--- src/rtl/ps2_host_tx.sv ---
// PS/2 host-to-device transmitter: inhibits the bus, issues a request-to-send,
// shifts one command byte out on device-generated clock edges and checks the ACK.
module ps2_host_tx #(
  parameter int INHIBIT_CYCLES = 5000,
  parameter int TIMEOUT_CYCLES = 750000
) (
  input  logic       clk,
  input  logic       rst,
  input  logic [7:0] data_in,
  input  logic       send,
  input  logic       ps2_clk,
  input  logic       ps2_dat,
  output logic       ps2_clk_oe,
  output logic       ps2_dat_oe,
  output logic       busy,
  output logic       done,
  output logic       error
);

  localparam int CNT_MAX = (INHIBIT_CYCLES > TIMEOUT_CYCLES) ? INHIBIT_CYCLES : TIMEOUT_CYCLES;
  localparam int CW      = $clog2(CNT_MAX);
  localparam logic [CW-1:0] INH_LAST = CW'(INHIBIT_CYCLES - 1);
  localparam logic [CW-1:0] TMO_LAST = CW'(TIMEOUT_CYCLES - 1);

  typedef enum logic [2:0] {
    S_IDLE, S_INHIBIT, S_REQ, S_XFER, S_WAIT_IDLE, S_DONE, S_ERR
  } state_t;

  state_t          state_q, state_d;
  logic [CW-1:0]   cnt_q, cnt_d;
  logic [3:0]      bitcnt_q, bitcnt_d;
  logic [7:0]      data_q, data_d;
  logic            clk_meta_q, clk_sync_q, clk_prev_q;
  logic            dat_meta_q, dat_sync_q;
  logic            fall;
  logic [2:0]      bit_idx;

  assign fall    = clk_prev_q & ~clk_sync_q;
  assign bit_idx = bitcnt_q[2:0] - 3'd1;

  // Synchronizers idle high, matching the pulled-up bus at rest.
  always_ff @(posedge clk or posedge rst) begin
    if (rst) begin
      state_q    <= S_IDLE;
      cnt_q      <= '0;
      bitcnt_q   <= '0;
      data_q     <= '0;
      clk_meta_q <= 1'b1;
      clk_sync_q <= 1'b1;
      clk_prev_q <= 1'b1;
      dat_meta_q <= 1'b1;
      dat_sync_q <= 1'b1;
    end else begin
      // NOTE: non-blocking assignments so every flop samples pre-edge values.
      state_q    <= state_d;
      cnt_q      <= cnt_d;
      bitcnt_q   <= bitcnt_d;
      data_q     <= data_d;
      clk_meta_q <= ps2_clk;
      clk_sync_q <= clk_meta_q;
      clk_prev_q <= clk_sync_q;
      dat_meta_q <= ps2_dat;
      dat_sync_q <= dat_meta_q;
    end
  end

  always_comb begin
    // NOTE: defaults first so no path leaves a signal unassigned (no latch).
    state_d  = state_q;
    cnt_d    = cnt_q;
    bitcnt_d = bitcnt_q;
    data_d   = data_q;
    unique case (state_q)
      S_IDLE: begin
        if (send) begin
          data_d   = data_in;
          cnt_d    = '0;
          bitcnt_d = '0;
          state_d  = S_INHIBIT;
        end
      end
      S_INHIBIT: begin
        if (cnt_q == INH_LAST) state_d = S_REQ;
        else                   cnt_d   = cnt_q + CW'(1);
      end
      S_REQ: begin
        cnt_d    = '0;
        bitcnt_d = '0;
        state_d  = S_XFER;
      end
      S_XFER: begin
        cnt_d = cnt_q + CW'(1);
        if (cnt_q == TMO_LAST) begin
          state_d = S_ERR;
        end else if (fall) begin
          bitcnt_d = bitcnt_q + 4'd1;
          // Eleventh fall: device pulls data low to acknowledge.
          if (bitcnt_q == 4'd10) state_d = dat_sync_q ? S_ERR : S_WAIT_IDLE;
        end
      end
      S_WAIT_IDLE: begin
        cnt_d = cnt_q + CW'(1);
        if (cnt_q == TMO_LAST)             state_d = S_ERR;
        else if (clk_sync_q && dat_sync_q) state_d = S_DONE;
      end
      S_DONE:  state_d = S_IDLE;
      S_ERR:   state_d = S_IDLE;
      default: state_d = S_IDLE;
    endcase
  end

  always_comb begin
    ps2_clk_oe = 1'b0;
    ps2_dat_oe = 1'b0;
    busy       = (state_q != S_IDLE);
    done       = 1'b0;
    error      = 1'b0;
    unique case (state_q)
      S_INHIBIT: ps2_clk_oe = 1'b1;
      S_REQ: begin
        ps2_clk_oe = 1'b1;
        ps2_dat_oe = 1'b1;
      end
      S_XFER: begin
        // Start bit stays driven until the device's first falling edge.
        if (bitcnt_q == 4'd0)       ps2_dat_oe = 1'b1;
        else if (bitcnt_q <= 4'd8)  ps2_dat_oe = ~data_q[bit_idx];
        else if (bitcnt_q == 4'd9)  ps2_dat_oe = ^data_q;
      end
      S_DONE:  done  = 1'b1;
      S_ERR:   error = 1'b1;
      default: ;
    endcase
  end

endmodule

--- config.mk ---
export PLATFORM = ihp-sg13g2
export DESIGN_NAME = ps2_host_tx
export DESIGN_NICKNAME = d
export VERILOG_FILES = /design/src/rtl/ps2_host_tx.sv
export SDC_FILE = /design/constraint.sdc
export NUM_CORES = 1
export LEC_CHECK = 0
export ABC_AREA = 1
export BUFFER_PORTS_ARGS = -buffer_cell sg13g2_buf_1
export CORE_MARGIN = 17
export CORE_UTILIZATION = 40
export CTS_CLUSTER_SIZE = 6
export DETAILED_ROUTE_END_ITERATION = 7
export GPL_TIMING_DRIVEN = 0
export SLEW_MARGIN = 20
export SYNTH_ARGS = -nofsm -noshare
export SYNTH_HDL_FRONTEND = slang
export SYNTH_SLANG_ARGS = --single-unit
export TNS_END_PERCENT = 1
--- constraint.sdc ---
create_clock -name clk -period 1.7 [get_ports clk]
set_input_delay 0.17 -clock clk [delete_from_list [all_inputs] [get_ports clk]]
set_output_delay 0.17 -clock clk [all_outputs]
set_load 0.05 [all_outputs]
--- ihp-sg13g2_excerpts/config.mk ---
# From ihp-sg13g2/config.mk (excerpt)
# A value set with ?= is a default, which the design's own settings replace.
export DONT_USE_CELLS += \
sg13g2_lgcp_1 \
sg13g2_sighold \
sg13g2_slgcp_1 \
sg13g2_dfrbp_2
export IO_PLACER_V ?= Metal2
export IO_PLACER_H ?= Metal3
export MIN_ROUTING_LAYER    ?= Metal2
export MAX_ROUTING_LAYER    ?= Metal5
--- ihp-sg13g2_excerpts/tech.lef ---
# From ihp-sg13g2/lef/sg13g2_tech.lef (excerpt)
LAYER Metal2
  TYPE ROUTING ;
  DIRECTION VERTICAL ;
  PITCH 0.48 ;
  WIDTH 0.20 ;
END Metal2
LAYER Metal3
  TYPE ROUTING ;
  DIRECTION HORIZONTAL ;
  PITCH 0.42 ;
  WIDTH 0.20 ;
END Metal3
LAYER Metal4
  TYPE ROUTING ;
  DIRECTION VERTICAL ;
  PITCH 0.48 ;
  WIDTH 0.20 ;
END Metal4
LAYER Metal5
  TYPE ROUTING ;
  DIRECTION HORIZONTAL ;
  PITCH 0.42 ;
  WIDTH 0.20 ;
END Metal5
# From ihp-sg13g2/lef/sg13g2_stdcell.lef (excerpt)
SITE CoreSite
  CLASS CORE ;
  SIZE 0.48 BY 3.78 ;
END CoreSite
--- ihp-sg13g2_excerpts/setRC.tcl ---
# From ihp-sg13g2/setRC.tcl (excerpt)
# Resistance in kohm and capacitance in pF, per um of wire. Final timing uses extracted values instead.
set_layer_rc -layer Metal2 -resistance 2.53519E-03 -capacitance 1.69121E-04
set_layer_rc -layer Metal3 -resistance 1.54329E-03 -capacitance 1.82832E-04
set_layer_rc -layer Metal4 -resistance 6.31424E-04 -capacitance 1.66454E-04
set_layer_rc -layer Metal5 -resistance 6.84051E-04 -capacitance 8.57431E-05
set_wire_rc -signal -resistance 2.07259E-03 -capacitance 1.73072E-04
set_wire_rc -clock -resistance 2.48603E-03 -capacitance 1.44812E-04
--- ihp-sg13g2_excerpts/cells.lib ---
/* Excerpt of the cell library that the flow read, with its values unchanged. It holds, for a
   selection of cell families, the type with the most instances after synthesis of the first run. It
   also covers part of the worst setup path after layout of the first run. Delay tables are given
   for some arcs of that path, cut to the rows and columns near its slews and loads. The other
   tables are samples, cut to their first index points. Everything else is left out. */
/* ihp-sg13g2/lib/sg13g2_stdcell_typ_1p20V_25C.lib */
library (sg13g2_stdcell_typ_1p20V_25C) {
  delay_model : table_lookup;
  capacitive_load_unit (1,pf);
  leakage_power_unit : "1pW";
  time_unit : "1ns";
  voltage_unit : "1V";
  nom_temperature : 25;
  nom_voltage : 1.2;
  operating_conditions (sg13g2_stdcell_typ_1p20V_25C) {
    process : 1;
    temperature : 25;
    voltage : 1.2;
  }
  lu_table_template (TIMING_DELAY_7x7ds1) {
    variable_1 : input_net_transition;
    variable_2 : total_output_net_capacitance;
  }
  power_lut_template (passive_POWER_7x1ds1) {
    variable_1 : input_transition_time;
  }
  cell (sg13g2_buf_2) {
    area : 9.072;
    pin (X) {
      direction : "output";
      function : "A";
      max_capacitance : 0.6;
      timing () {
        related_pin : "A";
        timing_sense : positive_unate;
        timing_type : combinational;
        cell_rise (TIMING_DELAY_7x7ds1) {
          index_1 ("0.0186, 0.0966");
          index_2 ("0.001, 0.0468, 0.078");
          values ( \
            "0.0560683, 0.126202, 0.169967", \
            "0.0935084, 0.164723, 0.20844" \
          );
        }
      }
    }
    pin (A) {
      direction : "input";
      capacitance : 0.00261926;
    }
  }
  cell (sg13g2_dfrbpq_1) {
    area : 48.9888;
    cell_leakage_power : 510.516;
    pin (Q) {
      direction : "output";
      function : "IQ";
      max_capacitance : 0.3;
      timing () {
        related_pin : "CLK";
        timing_sense : non_unate;
        timing_type : rising_edge;
        cell_rise (TIMING_DELAY_7x7ds1) {
          index_1 ("0.0186, 0.0966");
          index_2 ("0.001, 0.0234, 0.039");
          values ( \
            "0.156312, 0.221556, 0.264872", \
            "0.193883, 0.259702, 0.303134" \
          );
        }
      }
    }
    pin (CLK) {
      direction : "input";
      capacitance : 0.00276968;
      internal_power () {
        rise_power (passive_POWER_7x1ds1) {
          index_1 ("0.0186, 0.0966, 0.174");
          values ( \
            "0.0110468, 0.0106605, 0.0106869" \
          );
        }
      }
    }
    pin (D) {
      direction : "input";
      capacitance : 0.00141962;
    }
    pin (RESET_B) {
      direction : "input";
      capacitance : 0.00508666;
    }
    ff (IQ,IQN) {
      clear : "RESET_B'";
      clocked_on : "CLK";
      next_state : "D";
    }
  }
  cell (sg13g2_inv_1) {
    area : 5.4432;
    cell_leakage_power : 63.0032;
    pin (Y) {
      direction : "output";
      function : "!(A)";
      max_capacitance : 0.3;
    }
    pin (A) {
      direction : "input";
      capacitance : 0.00286745;
    }
  }
  cell (sg13g2_inv_4) {
    area : 10.8864;
    pin (Y) {
      direction : "output";
      function : "!(A)";
      max_capacitance : 1.2;
      timing () {
        related_pin : "A";
        timing_sense : negative_unate;
        timing_type : combinational;
        cell_rise (TIMING_DELAY_7x7ds1) {
          index_1 ("0.0186, 0.0966, 0.174");
          index_2 ("0.001, 0.0936, 0.156");
          values ( \
            "0.01671, 0.0844096, 0.127816", \
            "0.031066, 0.126824, 0.17191", \
            "0.0379709, 0.16034, 0.210845" \
          );
        }
      }
    }
    pin (A) {
      direction : "input";
      capacitance : 0.0112211;
    }
  }
  cell (sg13g2_nand2_1) {
    area : 7.2576;
    cell_leakage_power : 81.2456;
    pin (Y) {
      direction : "output";
      function : "!(A*B)";
      max_capacitance : 0.3;
    }
    pin (A) {
      direction : "input";
      capacitance : 0.00288593;
    }
    pin (B) {
      direction : "input";
      capacitance : 0.00297812;
    }
  }
  cell (sg13g2_nand3_1) {
    area : 9.072;
    pin (Y) {
      direction : "output";
      function : "!(A*B*C)";
      max_capacitance : 0.3;
      timing () {
        related_pin : "A";
        timing_sense : negative_unate;
        timing_type : combinational;
        cell_fall (TIMING_DELAY_7x7ds1) {
          index_1 ("0.0186, 0.0966, 0.174");
          index_2 ("0.001, 0.0234");
          values ( \
            "0.0439296, 0.180243", \
            "0.0694206, 0.217081", \
            "0.0856332, 0.252329" \
          );
        }
      }
    }
    pin (A) {
      direction : "input";
      capacitance : 0.00287977;
    }
    pin (B) {
      direction : "input";
      capacitance : 0.00300949;
    }
    pin (C) {
      direction : "input";
      capacitance : 0.00297917;
    }
  }
  cell (sg13g2_nor2_1) {
    area : 7.2576;
    cell_leakage_power : 82.9235;
    pin (Y) {
      direction : "output";
      function : "!(A+B)";
      max_capacitance : 0.3;
      timing () {
        related_pin : "B";
        timing_sense : negative_unate;
        timing_type : combinational;
        cell_rise (TIMING_DELAY_7x7ds1) {
          index_1 ("0.0186, 0.0966");
          index_2 ("0.001, 0.0234");
          values ( \
            "0.0354437, 0.167884", \
            "0.0583183, 0.203188" \
          );
        }
      }
    }
    pin (A) {
      direction : "input";
      capacitance : 0.00304068;
    }
    pin (B) {
      direction : "input";
      capacitance : 0.00291906;
    }
  }
}
Cells and area after synthesis of the first run, for the excerpt's cell types.
Instances and area: dfrbpq_1 (number 40, total area 1959.6 um^2); inv_1 (number 37, total area 201.4 um^2); nor2_1 (number 34, total area 246.8 um^2); nand2_1 (number 33, total area 239.5 um^2); nand3_1 (number 27, total area 244.9 um^2); inv_4 (number 3, total area 32.7 um^2); buf_2 (number 1, total area 9.1 um^2); other types (21) (number 118, total area 1266.3 um^2); all cells (number 293, total area 4200.2 um^2).

Slew, load and delay along the final worst setup path of the first run. Loads are pin plus wire capacitance. Wire resistance can move a delay away from a plain table lookup.

Kind: register to register. Clock arrival at the launching flip-flop: 0.2230 ns.

Arc by arc: dfrbpq_1 (pins CLK to Q, transitions rise to rise, input wire delay 0.0000 ns, input transition 0.0400 ns, load capacitance 0.0198 pF, arc delay 0.2214 ns); inv_4 (pins A to Y, transitions rise to fall, input wire delay 0.0001 ns, input transition 0.0877 ns, load capacitance 0.0299 pF, arc delay 0.0558 ns); nand2_2 (pins B to Y, transitions fall to rise, input wire delay 0.0003 ns, input transition 0.0398 ns, load capacitance 0.0360 pF, arc delay 0.0852 ns); inv_4 (pins A to Y, transitions rise to fall, input wire delay 0.0002 ns, input transition 0.0865 ns, load capacitance 0.0111 pF, arc delay 0.0389 ns); buf_2 (pins A to X, transitions fall to fall, input wire delay 0.0001 ns, input transition 0.0255 ns, load capacitance 0.0411 pF, arc delay 0.1176 ns); nand2_2 (pins A to Y, transitions fall to rise, input wire delay 0.0003 ns, input transition 0.0751 ns, load capacitance 0.0091 pF, arc delay 0.0487 ns); nor2_2 (pins B to Y, transitions rise to fall, input wire delay 0.0001 ns, input transition 0.0412 ns, load capacitance 0.0141 pF, arc delay 0.0448 ns); nor2_1 (pins B to Y, transitions fall to rise, input wire delay 0.0002 ns, input transition 0.0383 ns, load capacitance 0.0157 pF, arc delay 0.1303 ns); nand2_2 (pins B to Y, transitions rise to fall, input wire delay 0.0002 ns, input transition 0.1449 ns, load capacitance 0.0291 pF, arc delay 0.1417 ns); inv_4 (pins A to Y, transitions fall to rise, input wire delay 0.0002 ns, input transition 0.1084 ns, load capacitance 0.0168 pF, arc delay 0.0492 ns); buf_2 (pins A to X, transitions rise to rise, input wire delay 0.0002 ns, input transition 0.0386 ns, load capacitance 0.0531 pF, arc delay 0.1444 ns); buf_8 (pins A to X, transitions rise to rise, input wire delay 0.0010 ns, input transition 0.1148 ns, load capacitance 0.0197 pF, arc delay 0.1069 ns); buf_2 (pins A to X, transitions rise to rise, input wire delay 0.0001 ns, input transition 0.0275 ns, load capacitance 0.0387 pF, arc delay 0.1179 ns); nand3_1 (pins A to Y, transitions rise to fall, input wire delay 0.0002 ns, input transition 0.0875 ns, load capacitance 0.0043 pF, arc delay 0.0882 ns); o21ai_1 (pins B1 to Y, transitions fall to rise, input wire delay 0.0000 ns, input transition 0.0695 ns, load capacitance 0.0040 pF, arc delay 0.0540 ns).

Arrival time: 1.6712 ns. Required time: 1.7913 ns. Setup slack: 0.1201 ns.

==> results.yml, run 1 <==
global_routing:
  grt_pass1_wl_mm: 11.6
  track_usage_pct: 5.57
  grt_pass1_vias: 2012
  overflow: 0
  antenna_found_initial: 0
  grt_max_degree: 9
finish:
  area_growth_pct: 8.16
  insertedDiodeCount: 0
  nFillCells: 626
  final_nets: 345
  drive_gt1_share_pct: 13.3
power:
  intPower_mw: 1.41
  finalPower_mw: 1.63
  swShare_pct: 13.3
  combPwrFrac_pct: 1.4
  ir_worst_vdd_mv: 3.76
  p_leak_nw: 356
  power_switching_uw: 217
  power_density_mw_per_mm2: 358
  sequentialPowerShare_pct: 74.4
  p_clk_share_pct: 24.2
critical_path:
  cpLargestDelayFamily: "buffers and inverters"
  crit_type: "flop to flop"
  cp-start-kind: "flop"
  worstPathMaxFanout: 8
  critPathRequiredTime_ps: 1790
  worstPathArrival_ps: 1670
  rr_worst_depth: 14
  slowest_stage: "dfrbpq_1"
  rrSetupSlack_ps: 120
  cpPeakStageDelay_ps: 220
  end_kind: "flop"
  critPathBufInv: 7
  crit_path_cell_trace: "inv_4 -> nand2_2 -> inv_4 -> buf_2 -> nand2_2 -> nor2_2 -> nor2_1 -> nand2_2 -> inv_4 -> buf_2 -> buf_8 -> buf_2 -> nand3_1 -> o21ai_1"
  path_depth: 14
logic_synthesis:
  synth_area_mm2: 0.00420
  synth_comb_area_leader: "simple AND/OR/NAND/NOR gates"
  syn_nets: 306
  syn_area_per_cell_um2: 14.3
  ys_warn_count: 1
  synth_simple_gate_area_share_pct: 31.1
  ys_seq_elements: 40
  ys_seq_area_share_pct: 46.7
  synth-compound-area-share_pct: 10.5
  yosysTopAreaCell: "dfrbpq_1"
  yosysTopAreaCellShare_pct: 46.7
  synth_cell_types: 28
  synth.mux.area_fraction_pct: 2.16
  synth_xor_area_share_pct: 2.42
  synth_area_leaders: "dfrbpq_1 (47%), nor2_1 (5.9%), nand3_1 (5.8%), nand2_1 (5.7%), a21oi_1 (5.2%)"
  syn_inst: 293
routing:
  wl_metal2_mm: 3.84
  viasPerCell: 6.06
  wl_metal4_um: 104
  drc: 0
  wl_metal3_mm: 3.07
  post_drt_wl_per_cell_um: 21.2
  postRouteAntennaNets: 0
  dr.pass1.iters: 4
  wl_mm: 7.01
  drt_iter0_drc: 158
  num_vias: 1999
die:
  die_h_um: 136
  io-pin-count: 18
  start_util_pct: 42.0
  n_tap_cell: 0
  die_w_um: 136
  num_rows: 26
  dieArea_mm2: 0.0186
  core_mm2: 0.0100
sta:
  min_period_ps: 1580
  hold_viol: 0
  slew_violations: 0
  clock_skew_ps: 8.15
  fmax_mhz: 633
  tns_ps: 0
  worst_slew_pin_slew_ps: 252
  finalWorstSetupSlack_ps: 120
  setup_viol: 0
  post-route-period-util_pct: 92.9
  relSlewSlack_pct: 90.0
  drv_fanout: 0
  rsz0062_at_grt: "no"
status:
  outcome: "finished, final reports clean"
clock_tree:
  clock_latency_ps: 230
  htreeDepth: 3
  cts_resized: 2
  cts_sinks: 40
  cts_hold_buf: 0
  cts_made_buffers: 9
  cts_root_buffer: "buf_4"
  post-cts-setup-buffers: 0
  tritoncts: "built"
  clockBufferDepth: 2
  clkTransAtPathRegs_ps: 40
hold_path:
  worstHoldPathCells: 2
  hp-class: "primary input to flop"
place:
  globalplace.congestion: 0.465
  port_buffers: 17
  place_ws_ps: -98.2
  dp_hpwl_mm: 5.60
job:
  maxCapViolations: 0
-- cell families (layout without fill, tap and decap cells) --
kind of cell | count (synthesis) | count (layout)
and+or+nand+nor | 147 | 147
AOI/OAI and AO/OA | 47 | 47
buffers and inverters | 47 | 84
DFF | 40 | 40
xor gates and xnor gates | 7 | 7
muxes | 5 | 5
-- power by group through the flow --
stage	registers, mW	clock network, mW	logic (mW)
2_1_floorplan	1.23	0	0.00981
3_3_place_gp	1.23	0	0.0196
3_5_place_dp	1.22	0	0.0238
4_1_cts	1.21	0.409	0.0238
5_1_grt	1.21	0.442	0.0270
6_report	1.21	0.394	0.0229
-- metal layers --
layer	GRT usage, %	part of all wire [%]
Metal3	8.79	44
Metal5	0	0
Metal2	14.1	55
Metal4	0	1.5
-- flip-flops by register name (all words and copies together), names as in the netlist --
signal      flops
cnt_q          20
clk_sync_q      1
state_q         3
clk_prev_q      1
clk_meta_q      1
data_q          8
dat_meta_q      1
dat_sync_q      1
bitcnt_q        4
-- Yosys cell counts --
library cell	n
a221oi_1	1
buf_2	1
nand3b_1	3
nor4_1	1
dfrbpq_1	40
inv_4	3
a21oi_1	24
nand2b_1	4
a21o_1	1
mux2_1	5
and2_1	1
nor2b_1	4
a22oi_1	3
buf_1	1
nand4_1	4
nand2_2	8
nor2b_2	3
inv_2	4
xnor2_1	7
nand3_1	27
nor2_1	34
nand2_1	33
buf_8	1
nor3_2	5
inv_1	37
o21ai_1	18
nor2_2	6
nor3_1	14
-- layout by cell type (no fill, tap or decap) --
master / netlist / routed
nor2_2: 6 / 6
buf_4: 0 / 9
inv_1: 37 / 37
buf_8: 1 / 1
nor2b_2: 3 / 3
a22oi_1: 3 / 3
inv_2: 4 / 4
xnor2_1: 7 / 7
and2_1: 1 / 1
nor2_1: 34 / 34
a21oi_1: 24 / 24
nor4_1: 1 / 1
nand2b_1: 4 / 4
nand4_1: 4 / 4
o21ai_1: 18 / 18
nand2_2: 8 / 9
inv_4: 3 / 3
nand2_1: 33 / 32
a21o_1: 1 / 1
nor3_1: 14 / 14
nor3_2: 5 / 5
nor2b_1: 4 / 4
a221oi_1: 1 / 1
mux2_1: 5 / 5
nand3b_1: 3 / 3
buf_1: 1 / 26
buf_2: 1 / 4
nand3_1: 27 / 27
dfrbpq_1: 40 / 40
-- cell type report --
class | count | area (um2) | share of cell area (%)
Sequential cell | 40 | 1960 | 43.1
Multi-Input combinational cell | 206 | 1940 | 42.7
Inverter | 44 | 263 | 5.79
Timing Repair Buffer | 28 | 209 | 4.59
Clock buffer | 9 | 131 | 2.88
Buffer | 3 | 39.9 | 0.879
-- through the flow --
| step | hold WS, ps | cell area [um2] | instances | util [%] |
|---|---|---|---|---|
| 2_1_floorplan | 184 | 4200 | 293 | - |
| 4_1_cts | 39.7 | 4540 | 330 | 45.4 |
| 6_report | 50.1 | 4540 | 330 | 45.4 |
| 5_1_grt | 31.0 | 4540 | 330 | 45.4 |
| 3_5_place_dp | 184 | 4400 | 321 | 44.0 |
| 3_3_place_gp | 186 | 4320 | 310 | 43.2 |
-- worst paths after layout --
check,startpoint,to
setup / recovery,state_q[2],cnt_q[6]
setup reg to reg,state_q[2],cnt_q[6]
max in group asynchronous,rst,cnt_q[0]
hold / removal,ps2_dat,dat_meta_q
min in group asynchronous,rst,data_q[5]
hold reg to reg,clk_meta_q,clk_sync_q
No activity file was read; power rests on OpenSTA's default activity.
==> run 2, diff against run 1 <==
--- a/config.mk
+++ b/config.mk
@@ -6,7 +6,7 @@
 export NUM_CORES = 1
 export LEC_CHECK = 0
 export ABC_AREA = 1
-export BUFFER_PORTS_ARGS = -buffer_cell sg13g2_buf_1
+export BUFFER_PORTS_ARGS = -buffer_cell sg13g2_buf_2
 export CORE_MARGIN = 17
 export CORE_UTILIZATION = 40
 export CTS_CLUSTER_SIZE = 6
==> run 2 against run 1 <==
Compared with the run above:
- clock skew down 2.4 ps
- core utilization increased by 0.33 points
- critical endpoint unchanged
- critical path type unchanged
- cell count unchanged
- worst setup slack improved by 55 ps
==> results.yml, run 2 (same netlist as run 1, synthesis figures left out) <==
finish:
  insertedDiodeCount: 0
  largest_reg_flops: 20
  top_register: "cnt_q"
  final_nets: 345
  layout_common_cells: "dfrbpq_1 (40), inv_1 (37), nor2_1 (33), nand2_1 (32), nand3_1 (27)"
  finalNonFillerCells: 330
  drive_gt1_share_pct: 18.5
  reg.largest.list: "cnt_q (20), data_q (8), bitcnt_q (4)"
  mostFrequentLayoutCell: "dfrbpq_1"
  final_cell_area_mm2: 0.00458
  area_growth_pct: 8.94
critical_path:
  crit-reg2reg-launch: "state_q[0]"
  worstPathMaxFanout: 8
  rrSetupSlack_ps: 170
  cp-start-kind: "flop"
  worstPathArrival_ps: 1620
  critPathRequiredTime_ps: 1790
  end_kind: "flop"
  reg2reg_to: "cnt_q[6]"
  rr_worst_depth: 13
  crit_type: "flop to flop"
  critPathLaunch: "state_q[0]"
routing:
  wl_mm: 6.93
  postRouteAntennaNets: 0
  drc: 0
  post_drt_wl_per_cell_um: 21.0
  dr.pass1.iters: 4
  drt_iter0_drc: 111
  num_vias: 1956
  viasPerCell: 5.93
sta:
  worst_slew_pin_slew_ps: 263
  min_period_ps: 1530
  slew_violations: 0
  drv_fanout: 0
  hold_viol: 0
  setup_viol: 0
  rsz0062_at_grt: "no"
  clock_skew_ps: 5.75
  post-route-period-util_pct: 89.7
  relSlewSlack_pct: 89.5
  fmax_mhz: 656
power:
  ir_worst_vdd_mv: 4.19
  combPwrFrac_pct: 1.6
  swShare_pct: 13.5
  p_leak_nw: 359
  power_density_mw_per_mm2: 357
  sequentialPowerShare_pct: 74.1
  power_switching_uw: 220
  p_clk_share_pct: 24.3
  intPower_mw: 1.41
global_routing:
  antenna_found_initial: 0
  track_usage_pct: 5.61
  grtUsagemetal2_pct: 13.2
  grt_max_degree: 9
  grt.busiest_layer: "Metal2"
  grt_pass1_wl_mm: 11.7
  overflow: 0
  grt_pass1_vias: 2047
  grt_util_metal3_pct: 9.28
  globalRoutemetal4Util_pct: 0.406
clock_tree:
  htreeDepth: 3
  clkTransAtPathRegs_ps: 40
  cts_made_buffers: 9
  cts_root_buffer: "buf_4"
  cts_sinks: 40
  cts_hold_buf: 0
  clock_latency_ps: 230
  post-cts-setup-buffers: 0
  tritoncts: "built"
  cts_resized: 2
  clockBufferDepth: 2
die:
  dieArea_mm2: 0.0186
  n_tap_cell: 0
  start_util_pct: 42.0
  io-pin-count: 18
  die_w_um: 136
  die_h_um: 136
  num_rows: 26
  core_mm2: 0.0100
place:
  place_area_mm2: 0.00443
  dp_cells: 321
  globalplace.congestion: 0.466
  dp_hpwl_mm: 5.52
  port_buffers: 17
hold_path:
  min_from: "ps2_clk"
  worstHoldEndpoint: "clk_meta_q"
  worstHoldPathCells: 2
  hp-class: "primary input to flop"
status:
  outcome: "finished, final reports clean"
job:
  maxCapViolations: 0
run 2: cell count changes in the layout (fill, tap and decap cells not counted):
cell | previous run | this run
nor2_2 | 6 | 7
nor2_1 | 34 | 33
buf_1 | 26 | 10
buf_2 | 4 | 20
run 2: cell type report:
type	count	area (um2)
Sequential cell	40	1960
Timing Repair Buffer	28	238
Multi-Input combinational cell	206	1950
Inverter	44	263
Buffer	3	39.9
Fill cell	610	5430
Clock buffer	9	131
run 2: through the flow:
stage                     hold WS [ps]  power, mW  setup WS [ps]  TNS (ps)  utilization [%]
after floorplan                    184       1.23            520         0                -
after global placement             185       1.25            277         0             43.5
after detailed placement           184       1.25          -73.1      -144             44.3
after CTS                         37.9       1.65           39.3         0             45.7
after global routing              26.1       1.69           3.66         0             45.8
final                             49.7       1.63            175         0             45.8
run 2: worst max-delay path by stage:
stage | depth (start not counted) | to | slack, ps
6_report | 13 | cnt_q[6] | 170
5_1_grt | 13 | cnt_q[10] | 4
4_1_cts | 14 | cnt_q[6] | 40
3_5_place_dp | 14 | cnt_q[6] | -70
3_3_place_gp | 2 | data_q[6] | 280
2_1_floorplan | 7 | state_q[1] | 520
run 2: power groups by stage:
stage	clock, mW	combinational (mW)	sequential, mW
3_3_place_gp	0	0.0224	1.23
3_5_place_dp	0	0.0267	1.22
4_1_cts	0.415	0.0267	1.21
2_1_floorplan	0	0.00981	1.23
5_1_grt	0.448	0.0297	1.21
6_report	0.397	0.0258	1.21
run 2: per-layer routing:
layer	vias to the layer above	wire length [um]	part of all wire (%)
Metal3	37	3000	43
Metal1	1071	-	-
Metal2	846	3720	54
Metal5	-	1	0.014
Metal4	2	212	3.1
run 2: critical path, stage by stage (launching register included):
cell and delay [ps]:
dfrbpq_1 200, inv_2 70, nand2_2 120, inv_4 40, buf_1 170, nand2_2 90
nor2_2 90, nor2_2 60, nand2_2 70, inv_4 40, buf_2 130, buf_8 100
buf_2 110, o21ai_1 100
==> run 3, diff against run 2 <==
--- a/config.mk
+++ b/config.mk
@@ -5,7 +5,7 @@
 export SDC_FILE = /design/constraint.sdc
 export NUM_CORES = 1
 export LEC_CHECK = 0
-export ABC_AREA = 1
+export ABC_AREA = 0
 export BUFFER_PORTS_ARGS = -buffer_cell sg13g2_buf_2
 export CORE_MARGIN = 17
 export CORE_UTILIZATION = 40
==> run 3 against run 2 <==
Compared with the run above:
- synthesized cell count shrank 21%
- worst hold slack barely moved
- sequential share of layout area is 2.1 points higher
- area after synthesis decreased by 5.0%
- fmax is 0.98% higher
- power rose by 25%
- cell count decreased by 18%
- sequential power rose by 20%
- count of clock-buffer cells in the layout unchanged
- worst setup slack better by 15 ps
==> results.yml, run 3 <==
critical_path:
  slowest_stage: "dfrbpq_1"
  crit_path_cell_trace: "buf_4 -> buf_1 -> nor2_2 -> a221oi_1 -> nand3b_1 -> and3_1 -> buf_2"
  worstPathMaxFanout: 8
  critPathRequiredTime_ps: 1530
  rrSetupSlack_ps: 200
  crit_type: "flop to output pin"
  end_kind: "output pin"
  cp-start-kind: "flop"
  cpLargestDelayFamily: "buffers and inverters"
  critPathBufInv: 3
  worstPathArrival_ps: 1340
  cpPeakStageDelay_ps: 230
place:
  globalplace.congestion: 0.469
  dp_hpwl_mm: 4.67
  port_buffers: 17
logic_synthesis:
  synth_xor_area_share_pct: 8.73
  yosysTopAreaCell: "dfrbpq_1"
  synth_most_common_cell: "dfrbpq_1"
  ys_warn_count: 1
  synth_simple_gate_area_share_pct: 25.0
  synth_area_leaders: "dfrbpq_1 (49%), nor2_1 (5.3%), xnor2_1 (5.1%), mux2_1 (4.1%), xor2_1 (3.6%)"
  yosysTopAreaCellShare_pct: 49.1
  syn_area_per_cell_um2: 17.2
  synthFlopType: "dfrbpq_1"
  synth_comb_area_leader: "simple AND/OR/NAND/NOR gates"
  syn_inst: 232
  synth_cell_types: 37
  yosys-top-cells-count: "dfrbpq_1 (40), nor2_1 (29), o21ai_1 (14), xnor2_1 (14), inv_1 (13)"
  ys_seq_elements: 40
  synth_area_mm2: 0.00399
  ys_seq_area_share_pct: 49.1
  synth.mux.area_fraction_pct: 5.05
  syn_nets: 245
  synth-compound-area-share_pct: 7.50
global_routing:
  grt_pass1_vias: 1787
  grt_pass1_wl_mm: 10.4
  track_usage_pct: 5.20
  overflow: 0
  antenna_found_initial: 0
  grt_max_degree: 9
routing:
  wl_mm: 6.11
  wl_metal3_mm: 2.96
  post_drt_wl_per_cell_um: 22.6
  drc: 0
  wl_metal4_um: 33
  topRoutingLayerUsed: "Metal4"
  viasPerCell: 6.12
  num_vias: 1653
  dr.pass1.iters: 4
  drt_iter0_drc: 95
  wl_metal2_mm: 3.11
  postRouteAntennaNets: 0
clock_tree:
  cts_hold_buf: 0
  post-cts-setup-buffers: 0
  clockBufferDepth: 2
  cts_made_buffers: 9
  htreeDepth: 3
  cts_resized: 0
  tritoncts: "built"
  clkTransAtPathRegs_ps: 40
  clock_latency_ps: 230
  cts_root_buffer: "buf_4"
  cts_sinks: 40
sta:
  tns_ps: 0
  slew_violations: 0
  rsz0062_at_grt: "no"
  fmax_mhz: 662
  relSlewSlack_pct: 90.4
  hold_viol: 0
  drv_fanout: 0
  min_period_ps: 1510
  setup_viol: 0
  post-route-period-util_pct: 88.8
  worst_slew_pin_slew_ps: 242
  clock_skew_ps: 6.32
finish:
  drive_gt1_share_pct: 15.6
  area_growth_pct: 9.32
  fin_util_pct: 46.5
  reg.largest.list: "cnt_q (20), data_q (8), bitcnt_q (4)"
  final_nets: 285
  top_register: "cnt_q"
  nFillCells: 579
  mostFrequentLayoutCell: "dfrbpq_1"
  largest_reg_flops: 20
  layout_common_cells: "dfrbpq_1 (40), nor2_1 (29), buf_2 (18), buf_1 (17)"
  insertedDiodeCount: 0
hold_path:
  hp-class: "primary input to flop"
die:
  die_w_um: 134
  io-pin-count: 18
  die_h_um: 134
  dieArea_mm2: 0.0179
  core_mm2: 0.00939
  start_util_pct: 42.5
  num_rows: 25
  n_tap_cell: 0
power:
  power_density_mw_per_mm2: 467
  p_leak_nw: 328
  ir_worst_vdd_mv: 3.84
job:
  maxCapViolations: 0
status:
  outcome: "finished, final reports clean"
run 3: cell types whose count changed after synthesis, moves of 8 or more:
cell / previous run / this run
nand2_2: 8 / 0
xor2_1: 0 / 10
nand3_1: 27 / 11
a21oi_1: 24 / 4
inv_1: 37 / 13
nand2_1: 33 / 12
run 3: cell type report:
class	count	area (um2)	area share [%]
plain buffers	10	112	2.58
clock buffers	9	131	3.00
inverters	13	70.8	1.62
flip-flops and latches	40	1960	44.9
multi-input cells	169	1850	42.3
repair buffers	29	241	5.53
run 3: kinds of logic after synthesis:
family / Yosys count
compound gates: 28
xor+xnor: 24
buf+inv: 23
flops: 40
mux: 10
simple gates: 107
run 3: per-layer routing:
layer / up-vias / global-route usage, %
Metal5: - / 0
Metal4: 0 / 0
Metal3: 8 / 8.51
Metal2: 744 / 12.8
Metal1: 901 / -
run 3: final timing paths:
| check | startpoint | cells past startpoint | end |
|---|---|---|---|
| max | state_q[2] | 7 | ps2_dat_oe |
| min | ps2_clk | 2 | clk_meta_q |
| max reg2reg | state_q[2] | 9 | cnt_q[8] |
| min reg2reg | dat_meta_q | 0 | dat_sync_q |
| max in group asynchronous | rst | 6 | cnt_q[13] |
| min in group asynchronous | rst | 3 | state_q[0] |
run 3: per-stage QoR:
step | hold slack [ps] | power, mW | instance area, um2 | std cells | setup WS [ps]
CTS | 39.3 | 2.05 | 4360 | 270 | 170
finish | 49.5 | 2.04 | 4360 | 270 | 190
floorplan | 184 | 1.61 | 3990 | 232 | 527
detailed placement | 184 | 1.66 | 4230 | 261 | 194
global placement | 186 | 1.65 | 4140 | 249 | 293
global route | 27.1 | 2.13 | 4360 | 270 | 13.6
run 3: power by group:
group	internal, mW	switching, mW
sequential	1.39	0.0597
combinational	0.105	0.0870
clock	0.194	0.197
total	1.69	0.344
